$ cat config.mk
export PLATFORM = asap7
export DESIGN_NAME = io_spi_shift_cell
export DESIGN_NICKNAME = d
export VERILOG_FILES = /design/src/rtl/io_spi_shift_cell.sv
export SDC_FILE = /design/constraint.sdc
export NUM_CORES = 1
export LEC_CHECK = 0
export BUFFER_PORTS_ARGS = -buffer_cell BUFx4_ASAP7_75t_R
export CORE_MARGIN = 0.75
export CORE_UTILIZATION = 40
export CORNER = BC
export DETAILED_ROUTE_END_ITERATION = 12
export GPL_TIMING_DRIVEN = 0
export PLACE_DENSITY = 0.68
export SYNTH_ARGS = -nofsm -noshare
export SYNTH_HDL_FRONTEND = slang
export SYNTH_SLANG_ARGS = --single-unit
$ cat constraint.sdc
# times in ps, capacitances in fF
create_clock -name sys_clk -period 155 [get_ports sys_clk]
set_input_delay 7.75 -clock sys_clk [delete_from_list [all_inputs] [get_ports sys_clk]]
set_output_delay 7.75 -clock sys_clk [all_outputs]
set_load 5 [all_outputs]
$ cat src/rtl/io_spi_shift_cell.sv
// io_spi_shift_cell: SPI mode-0 16-bit full-duplex shift engine whose bit clock is a
// synchronized, edge-detected copy of divided_clk; everything runs on sys_clk.
module io_spi_shift_cell #(
  parameter int DATABITWIDTH = 16,
  parameter int SYNCSTAGES = 2
) (
  input  logic                    sys_clk,
  input  logic                    sync_rst,
  input  logic                    clk_en,
  input  logic                    divided_clk,
  input  logic                    ConfigACK,
  output logic                    ConfigREQ,
  input  logic                    LoadEn,
  input  logic [15:0]             ConfigWordIn,
  input  logic [3:0]              ConfigRegDestIn,
  output logic                    ResponseACK,
  input  logic                    ResponseREQ,
  output logic [3:0]              ResponseRegDestOut,
  output logic [DATABITWIDTH-1:0] ResponseDataOut,
  output logic                    spi_sclk,
  output logic                    spi_mosi,
  output logic                    spi_cs_n,
  input  logic                    spi_miso
);
  localparam logic [1:0] IDLE = 2'd0, ARM = 2'd1, SHIFT = 2'd2, DONE = 2'd3;
  logic [1:0] state;
  logic [SYNCSTAGES-1:0] clkChain, misoChain;
  logic clkPrev, clkSync, misoSync, riseTick, fallTick, busy, writeFire;
  logic [15:0] txShift, rxShift, rxData;
  logic [4:0] bitCount;
  logic sclkReg, csNReg;
  assign clkSync = clkChain[SYNCSTAGES-1];
  assign misoSync = misoChain[SYNCSTAGES-1];
  assign riseTick = clk_en & clkSync & ~clkPrev;
  assign fallTick = clk_en & ~clkSync & clkPrev;
  assign busy = state != IDLE;
  assign ConfigREQ = LoadEn ? (ResponseREQ & ~busy) : (~busy & clk_en);
  assign ResponseACK = ConfigACK & LoadEn & ConfigREQ;
  assign writeFire = ConfigACK & ~LoadEn & ConfigREQ;
  assign ResponseRegDestOut = ConfigRegDestIn;
  assign ResponseDataOut = DATABITWIDTH'(rxData);
  assign spi_sclk = sclkReg;
  assign spi_mosi = txShift[15];
  assign spi_cs_n = csNReg;
  // sclk is re-registered from clkSync so its edges line up with the tx shift on a fall
  always_ff @(posedge sys_clk)
    if (sync_rst) begin
      clkChain <= '0;
      misoChain <= '0;
      clkPrev <= 1'b0;
      state <= IDLE;
      txShift <= '0;
      rxShift <= '0;
      rxData <= '0;
      bitCount <= '0;
      sclkReg <= 1'b0;
      csNReg <= 1'b1;
    end else if (clk_en) begin
      clkChain <= {clkChain[SYNCSTAGES-2:0], divided_clk};
      misoChain <= {misoChain[SYNCSTAGES-2:0], spi_miso};
      clkPrev <= clkSync;
      sclkReg <= (state == SHIFT) & clkSync;
      if (writeFire) begin
        txShift <= ConfigWordIn;
        bitCount <= '0;
        csNReg <= 1'b0;
        state <= ARM;
      end
      if (state == ARM && fallTick) state <= SHIFT;
      if (state == SHIFT && riseTick) begin
        rxShift <= {rxShift[14:0], misoSync};
        if (bitCount != 5'd16) bitCount <= bitCount + 5'd1;
      end
      if (state == SHIFT && fallTick) begin
        if (bitCount == 5'd16) state <= DONE;
        else txShift <= {txShift[14:0], 1'b0};
      end
      if (state == DONE) begin
        rxData <= rxShift;
        csNReg <= 1'b1;
        state <= IDLE;
      end
    end
endmodule

==> impl_metrics.toml, run 1 <==
[power]
vdd_drop_max_mv = 6.779
total_power_mw = 1.187
power.density_mw_per_mm2 = 21650
cellLeakagePower_nw = 40.49

[clock_tree]
clk_latency_ps = 47
cts_tree = "done"
clockRootBuffer = "BUFx2"
cts_buffers = 9
cts.sinks = 62
htreeDepth = 3
clock_path_buffers = 2
path_clk_slew_ps = 27

[grt]
use_m2_pct = 18.02
use_m3_pct = 14.44
grt_pass1_wl_um = 1350
grt_pass1_vias = 2996
grt_max_degree = 13
grt_util_all_layers_pct = 7.737
grt_busiest_layer = "M2"
gr-usage-m4_pct = 2.573
grt_remaining_overflow = 0

[worst_setup_path]
cp-startpoint = "state[1]"
cp.arrival_ps = 209
required_ps = 194
rr_worst_depth = 5
reg2reg_setup_slack_ps = -15
critPathLaunchType = "register"
critPathMaxFanout = 7
critical_path_class = "register to register"
timing.rr.start = "state[1]"
end_kind = "register"
r2r_end = "bitCount[4]"

[logic_synthesis]
synth_fp_nets = 344
async_flop_share_pct = 0
ys_seq_area_share_pct = 44.21
synthTopCellsByArea = "DFFHQNx1, OA211x2, NAND2x1"
yosys_warnings = 1
avgSynthCellArea_um2 = 0.1294
synth_top_area_share_pct = 44.21
synth.most_common_cell = "DFFHQNx1"
yosysTopAreaCell = "DFFHQNx1"
synth_top_cells_by_count = "DFFHQNx1, OA211x2, INVx1"
ys.flop_type = "DFFHQNx1"
synthCells = 316
ys_ff_latch = 62
syn_area_um2 = 40.90
yosysUniqueCellTypes = 27

[detailed_routing]
final_antenna_net_count = 0
viasPerCell = 6.457
drc_errors = 0
wl_per_cell_um = 1.659
dr.pass1.iters = 5
routed_wirelength_um = 831
drt_iter0_markers = 92
vias = 3235

[worst_hold_path]
min_delay_path_depth = 4
min_from = "ConfigWordIn[10]"
min_path_type = "input pin to register"
min_to = "txShift[10]"

[place]
dpl.cell_count = 437
gp_congestion = 0.5318
dp_hpwl_um = 519.6
portBuffers = 47
pre_cts_slack_ps = -21.56
post_dp_cell_area_um2 = 48.74

[finish]
seqCellArea_um2 = 18.11
fill_cells = 534
finalNonFillerCells = 501
drive_gt1_share_pct = 54.57
area_growth_pct = 34.05
multiInputGateArea_um2 = 18.43
fin_nets = 450
stdcell_area_um2 = 54.82
antenna_cells = 0

[status]
failed_checks = "setup timing"
status = "finished with violations"

[die]
die_h_um = 11.61
start_util_pct = 40.54
core_area_um2 = 100.9
ios = 53
rows = 37
dieArea_um2 = 134.8
dieWidth_um = 11.61

[timing]
tns_ps = -477.4
fin_crit_sh_pct = 109.7
rsz0062_at_grt = "true"
setup_ws_ps = -15.06
hold_violations = 0
drv_slew = 0
maxSlewHeadroom_pct = 87.78
tightest_slew_ps = 39.10
max_freq_ghz = 5.880
fin_worst_skew_ps = 3.829
fin_crit_ps = 170.1
report.final.setup_viol = 56

[run]
drv_cap = 0
-- through the flow --
stage,hold slack [ps],utilization (%)
floorplan,14.51,-
global placement,33.78,48.32
detailed placement,34.28,48.32
CTS,0.7553,53.74
global route,0.009409,54.34
finish,2.371,54.34
-- kinds of logic (layout without fill, tap and decap cells) --
family / Yosys count / after routing / share of synthesized area, %
AO/OA/AOI/OAI: 101 / 101 / 28.41
buffers and inverters: 86 / 196 / 12.19
flip-flops: 62 / 62 / 44.21
AND/OR/NAND/NOR: 67 / 68 / 15.19
-- repair_timing --
action | 4_1_cts | 5_1_grt
endpoints found under the setup margin | 57 | 56
pin swaps | 5 | 1
cloned | 8 | 0
gates resized for setup | 25 | 3
setup buffers | 7 | 0
endpoints found under the hold margin | 22 | 6
hold buffers | 27 | 6
-- power by group --
| part | internal, mW | switching (mW) | leakage (nW) |
|---|---|---|---|
| sequential | 0.618 | 0.00788 | 10.2 |
| clock | 0.149 | 0.258 | 1.03 |
| combinational | 0.0865 | 0.0679 | 29.2 |
| total | 0.853 | 0.333 | 40.5 |
-- layout by cell type (no fill, tap or decap), drive strengths merged --
master	instances
OA222	1
AND4	3
NOR2	2
AND5	3
BUF	132
OR3	4
DFFHQN	62
AND2	4
NOR3	1
OR4	3
AND3	3
OR2	1
AO21	2
OA21	19
OA211	59
AO32	15
OR5	1
INV	64
OAI21	3
NAND3	1
NAND2	42
AOI211	2
-- state kept, by name (all words and copies together) (netlist names) --
signal	cells
misoChain	2
rxShift	16
clkChain	2
bitCount	5
spi_sclk	1
clkPrev	1
txShift	16
spi_cs_n	1
ResponseDataOut	16
state	2
-- worst max-delay path by stage --
stage                        endpoint  slack, ps  depth (start not counted)
after floorplan           txShift[10]         -8                          6
after global placement    txShift[11]        -21                          5
after detailed placement  txShift[12]        -22                          5
after CTS                 bitCount[0]        -14                          6
after global routing       txShift[9]        -20                          6
final                     bitCount[4]        -15                          5
-- area by class of cell --
| cell class | count | share of cell area, % |
|---|---|---|
| Buffer | 28 | 5.878 |
| Clock buffer | 10 | 1.622 |
| Clock inverter | 6 | 0.9840 |
| Inverter | 58 | 4.814 |
| Multi-Input combinational cell | 169 | 33.62 |
| Sequential cell | 62 | 33.03 |
| Tap cell | 74 | 3.936 |
| Timing Repair Buffer | 94 | 16.12 |
-- worst max-delay path: stages, from the launching register on --
cell,delay (ps)
DFFHQNx2,58
INVx3,15
AND5x2,34
BUFx6f,18
OA211x2,20
OA21x2,15
-- metal layers --
metal,part of all wire [%],up-vias,wire [um]
M2,42,1692,348
M4,9.0,39,75
M7,0,-,0
M1,-,1306,-
M6,0,0,0
M5,3.5,0,29
M3,45,198,376
Power figures use the tool's default switching activity.
==> run 2, diff against run 1 <==
==> config.mk (replaced) <==
export PLATFORM = asap7
export DESIGN_NAME = io_spi_shift_cell
export DESIGN_NICKNAME = d
export VERILOG_FILES = /design/src/rtl/io_spi_shift_cell.sv
export SDC_FILE = /design/constraint.sdc
export NUM_CORES = 1
export LEC_CHECK = 0
export CORE_MARGIN = 0.75
export CORE_UTILIZATION = 40
export CORNER = BC
export DETAILED_ROUTE_END_ITERATION = 12
export DONT_BUFFER_PORTS = 1
export GPL_TIMING_DRIVEN = 0
export PLACE_DENSITY = 0.63
export SYNTH_ARGS = -nofsm -noshare
export SYNTH_HDL_FRONTEND = slang
export SYNTH_SLANG_ARGS = --single-unit
==> impl_metrics.toml, run 2 (same netlist as run 1, synthesis figures left out) <==
[worst_setup_path]
r2r_end = "txShift[10]"
reg2reg_setup_slack_ps = -14
required_ps = 201
critical_path_class = "register to register"
timing.rr.start = "state[0]"
end_kind = "register"
rr_worst_depth = 6
critPathLaunchType = "register"
critPathMaxFanout = 10
cp.arrival_ps = 215

[finish]
multiInputGateArea_um2 = 18.33
seqCellArea_um2 = 18.11
drive_gt1_share_pct = 53.38
antenna_cells = 0
mostFrequentLayoutCells = "BUFx2, DFFHQNx1, OA211x2"
area_growth_pct = 30.94
fin_nets = 437
finalCoreUtilization_pct = 53.09
fill_cells = 504
layout_commonest_cell = "BUFx2"

[power]
pwr-share-clk_pct = 42.5
power.internal_mw = 1.017
cellLeakagePower_nw = 39.58
power.switching_mw = 0.3175
seq_power_share_pct = 46.9
netSwitchingFraction_pct = 23.80
p_comb_share_pct = 10.7
vdd_drop_max_mv = 8.556
power.density_mw_per_mm2 = 24910

[detailed_routing]
dr.pass1.iters = 4
routed_wirelength_um = 859
wl_per_cell_um = 1.760
drc_errors = 0
vias = 3215
final_antenna_net_count = 0
viasPerCell = 6.588
drt_iter0_markers = 82

[worst_hold_path]
min_from = "sync_rst"
min_to = "spi_cs_n"
min_path_type = "input pin to register"
min_delay_path_depth = 4

[grt]
grt_remaining_overflow = 0
grt_pass1_vias = 2975
grt_util_all_layers_pct = 7.899
grt_max_degree = 12
grt_pass1_wl_um = 1381

[timing]
maxSlewHeadroom_pct = 82.16
hold_violations = 0
fin_crit_sh_pct = 109.2
report.final.setup_viol = 56
rsz0062_at_grt = "true"
tightest_slew_ps = 57.09
fin_crit_ps = 169.3
setup_ws_ps = -14.27
drv_slew = 0
max_freq_ghz = 5.908
fin_worst_skew_ps = 3.914
tns_ps = -446.1

[place]
dp_hpwl_um = 519.4
gp_congestion = 0.5314
portBuffers = 0

[clock_tree]
path_clk_slew_ps = 26
clockRootBuffer = "BUFx2"
cts_buffers = 9
cts.sinks = 62
cts_tree = "done"
htreeDepth = 3
clock_path_buffers = 2
clk_latency_ps = 47

[die]
rows = 37
ios = 53
dieWidth_um = 11.61
die_h_um = 11.61
core_area_um2 = 100.9
dieArea_um2 = 134.8
start_util_pct = 40.54

[status]
status = "finished with violations"
failed_checks = "setup timing"

[run]
drv_cap = 0
==> run 2: changes by cell type in the layout (fill, tap and decap cells not counted), moves of 2 or more <==
cell / delta
BUFx4: -45
INVx3: -2
BUFx2: +30
BUFx6f: +6
BUFx4f: -2
BUFx24: +2
==> run 2: power groups by stage <==
stage / sequential [mW] / combinational [mW] / clock, mW
2_1_floorplan: 0.650 / 0.0868 / 0
3_3_place_gp: 0.650 / 0.0949 / 0
3_5_place_dp: 0.650 / 0.0957 / 0
4_1_cts: 0.625 / 0.139 / 0.572
5_1_grt: 0.626 / 0.148 / 0.589
6_report: 0.625 / 0.142 / 0.567
==> run 2: final cells by class <==
type / instances / area share, %
inverters: 58 / 4.928
clock inverters: 2 / 0.3267
well taps: 74 / 4.029
clock buffers: 14 / 3.648
repair buffers: 82 / 12.88
multi-input cells: 168 / 34.22
plain buffers: 28 / 6.153
flip-flops and latches: 62 / 33.81
==> run 2: worst max-delay path: stages (launching register included) <==
cell	delay, ps
DFFHQNx1	42
BUFx6f	18
NAND3x1	13
OR3x2	32
BUFx6f	18
OA211x2	28
OA21x2	17
==> run 2: worst max path at each step <==
stage	cells after the start	slack, ps	from	end
final	6	-14	state[0]	txShift[10]
after global routing	6	-18	state[0]	txShift[14]
after CTS	6	-12	state[0]	txShift[10]
after detailed placement	5	-23	bitCount[0]	txShift[11]
after global placement	5	-21	bitCount[0]	txShift[11]
after floorplan	6	-8	state[0]	txShift[10]
==> run 2: routing by layer <==
| layer | GRT usage, % | wire length [um] | share of wire, % |
|---|---|---|---|
| M6 | 0 | 0 | 0 |
| M5 | 2.424 | 25 | 2.9 |
| M4 | 2.544 | 61 | 7.1 |
| M7 | 0 | 0 | 0 |
| M2 | 18.60 | 363 | 42 |
| M3 | 15.14 | 410 | 48 |
==> run 2: repair_timing <==
action | in CTS | in global routing
setup buffers | 13 | 2
pin swaps | 6 | 4
endpoints found under the setup margin | 54 | 55
gates cloned | 4 | 2
resized for setup | 15 | 12
hold buffers | 61 | 0
endpoints found under the hold margin | 22 | 0
==> run 2: stage by stage <==
stage | hold slack [ps] | std cells | total power, mW | instance area [um2] | setup slack, ps
after floorplan | 14.51 | 316 | 0.7366 | 41.79 | -7.913
after global placement | 15.32 | 390 | 0.7454 | 43.94 | -21.48
after detailed placement | 15.80 | 390 | 0.7462 | 43.94 | -23.28
after CTS | 1.554 | 484 | 1.337 | 52.75 | -12.44
after global routing | 0.4919 | 488 | 1.364 | 53.55 | -17.68
final | 2.597 | 488 | 1.334 | 53.55 | -14.27
==> run 3, diff against run 2 <==
--- a/config.mk
+++ b/config.mk
@@ -12,6 +12,8 @@
 export DONT_BUFFER_PORTS = 1
 export GPL_TIMING_DRIVEN = 0
 export PLACE_DENSITY = 0.63
+export SLEW_MARGIN = 40
 export SYNTH_ARGS = -nofsm -noshare
 export SYNTH_HDL_FRONTEND = slang
 export SYNTH_SLANG_ARGS = --single-unit
+export TNS_END_PERCENT = 20
==> constraint.sdc (replaced) <==
# times in ps, capacitances in fF
create_clock -name sys_clk -period 145 [get_ports sys_clk]
set_input_delay 7.25 -clock sys_clk [delete_from_list [all_inputs] [get_ports sys_clk]]
set_output_delay 7.25 -clock sys_clk [all_outputs]
set_load 5 [all_outputs]
==> impl_metrics.toml, run 3 (same netlist as run 1, synthesis figures left out) <==
[detailed_routing]
viasPerCell = 6.592
routed_wirelength_um = 837
drt_iter0_markers = 96
dr.pass1.iters = 4
final_antenna_net_count = 0
drc_errors = 0
wl_per_cell_um = 1.726
vias = 3197

[timing]
tightest_slew_ps = 57.54
maxSlewHeadroom_pct = 82.02
rsz0062_at_grt = "true"
fin_crit_ps = 170.0
fin_crit_sh_pct = 117.3
hold_violations = 0
fin_worst_skew_ps = 3.264
max_freq_ghz = 5.881
drv_slew = 0
tns_ps = -1076
report.final.setup_viol = 57
setup_ws_ps = -25.05

[die]
dieWidth_um = 11.61
dieArea_um2 = 134.8
core_area_um2 = 100.9
start_util_pct = 40.54
rows = 37
ios = 53
die_h_um = 11.61

[finish]
area_growth_pct = 28.66
mostFrequentLayoutCells = "BUFx2, DFFHQNx1, OA211x2"
antenna_cells = 0
fin_nets = 435
fill_cells = 516
layout_commonest_cell = "BUFx2"
drive_gt1_share_pct = 53.53

[clock_tree]
htreeDepth = 3
clk_latency_ps = 46
cts_tree = "done"
clock_path_buffers = 2
clockRootBuffer = "BUFx2"
cts.sinks = 62
cts_buffers = 9
path_clk_slew_ps = 24

[grt]
grt_util_all_layers_pct = 7.771
grt_max_degree = 12
grt_remaining_overflow = 0
grt_pass1_wl_um = 1345
grt_pass1_vias = 2980

[power]
power.switching_mw = 0.3388
netSwitchingFraction_pct = 26.26
power.density_mw_per_mm2 = 24520
power.internal_mw = 0.9514
seq_power_share_pct = 51.9
cellLeakagePower_nw = 38.15
pwr-share-clk_pct = 36.0
p_comb_share_pct = 12.1
vdd_drop_max_mv = 7.243
total_power_mw = 1.290

[worst_setup_path]
rr_worst_depth = 5
endpoint = "bitCount[0]"
cp-startpoint = "state[1]"
end_kind = "register"
timing.rr.start = "state[1]"
r2r_end = "bitCount[0]"
reg2reg_setup_slack_ps = -25
required_ps = 183
critPathLaunchType = "register"
critPathMaxFanout = 6
cp.arrival_ps = 209
critical_path_class = "register to register"

[status]
failed_checks = "setup timing"
status = "finished with violations"

[run]
drv_cap = 0

[place]
gp_congestion = 0.5305
dp_hpwl_um = 515.8
portBuffers = 0

[worst_hold_path]
min_path_type = "input pin to register"
-- run 3: layout make-up --
type	instances	area (um2)	share of cell area, %
multi-input cells	168	18.50	35.16
flip-flops and latches	62	18.11	34.41
repair buffers	80	6.474	12.30
plain buffers	28	3.178	6.040
inverters	58	2.654	5.043
well taps	74	2.158	4.101
clock buffers	11	1.210	2.300
clock inverters	4	0.3353	0.6373
-- run 3: stage by stage --
step | hold WS (ps) | area, um2 | utilization, % | instances | setup WS, ps
3_5_place_dp | 15.29 | 43.75 | 43.37 | 390 | -31.47
2_1_floorplan | 14.05 | 41.60 | - | 316 | -17.91
6_report | 2.887 | 52.62 | 52.16 | 485 | -25.05
4_1_cts | 0.3921 | 52.07 | 51.61 | 479 | -23.57
3_3_place_gp | 14.82 | 43.75 | 43.37 | 390 | -31.57
5_1_grt | 0.9100 | 52.62 | 52.16 | 485 | -29.92
-- run 3: worst max-delay path, cell delays in order (launching register included) --
cell and delay [ps]:
DFFHQNx2 59, INVx3 16, AND5x2 36, BUFx6f 17
AND3x1 18, OA21x2 15
-- run 3: how the worst min path moves through the flow --
stage,slack [ps],endpoint,start,cells past startpoint
after floorplan,14,state[0],sync_rst,2
after CTS,0.4,clkChain[0],divided_clk,4
after global placement,15,state[0],sync_rst,2
after global routing,0.9,misoChain[0],spi_miso,4
after detailed placement,15,state[0],sync_rst,2
final,3,state[0],LoadEn,5
-- run 3: metal layers --
metal | vias up | track usage [%] | routed length (um)
M7 | - | 0 | 0
M6 | 0 | 0 | 0
M2 | 1682 | 17.58 | 344
M1 | 1271 | - | -
M4 | 43 | 3.076 | 75
M3 | 201 | 14.91 | 393
M5 | 0 | 2.547 | 24
-- run 3: power by group through the flow --
| stage | clock network (mW) | logic, mW | registers (mW) |
|---|---|---|---|
| finish | 0.464 | 0.156 | 0.670 |
| CTS | 0.472 | 0.152 | 0.669 |
| floorplan | 0 | 0.0924 | 0.695 |
| detailed placement | 0 | 0.102 | 0.695 |
| global route | 0.496 | 0.163 | 0.671 |
| global placement | 0 | 0.101 | 0.695 |
-- run 3: timing repair --
| action | 4_1_cts | 5_1_grt |
|---|---|---|
| hold endpoints to repair | 22 | 2 |
| pin swaps | 27 | 5 |
| hold buffers | 61 | 2 |
| endpoints found under the setup margin | 57 | 57 |
| gates resized for setup | 26 | 5 |
| gates cloned | 3 | 3 |
| setup buffers | 10 | 1 |
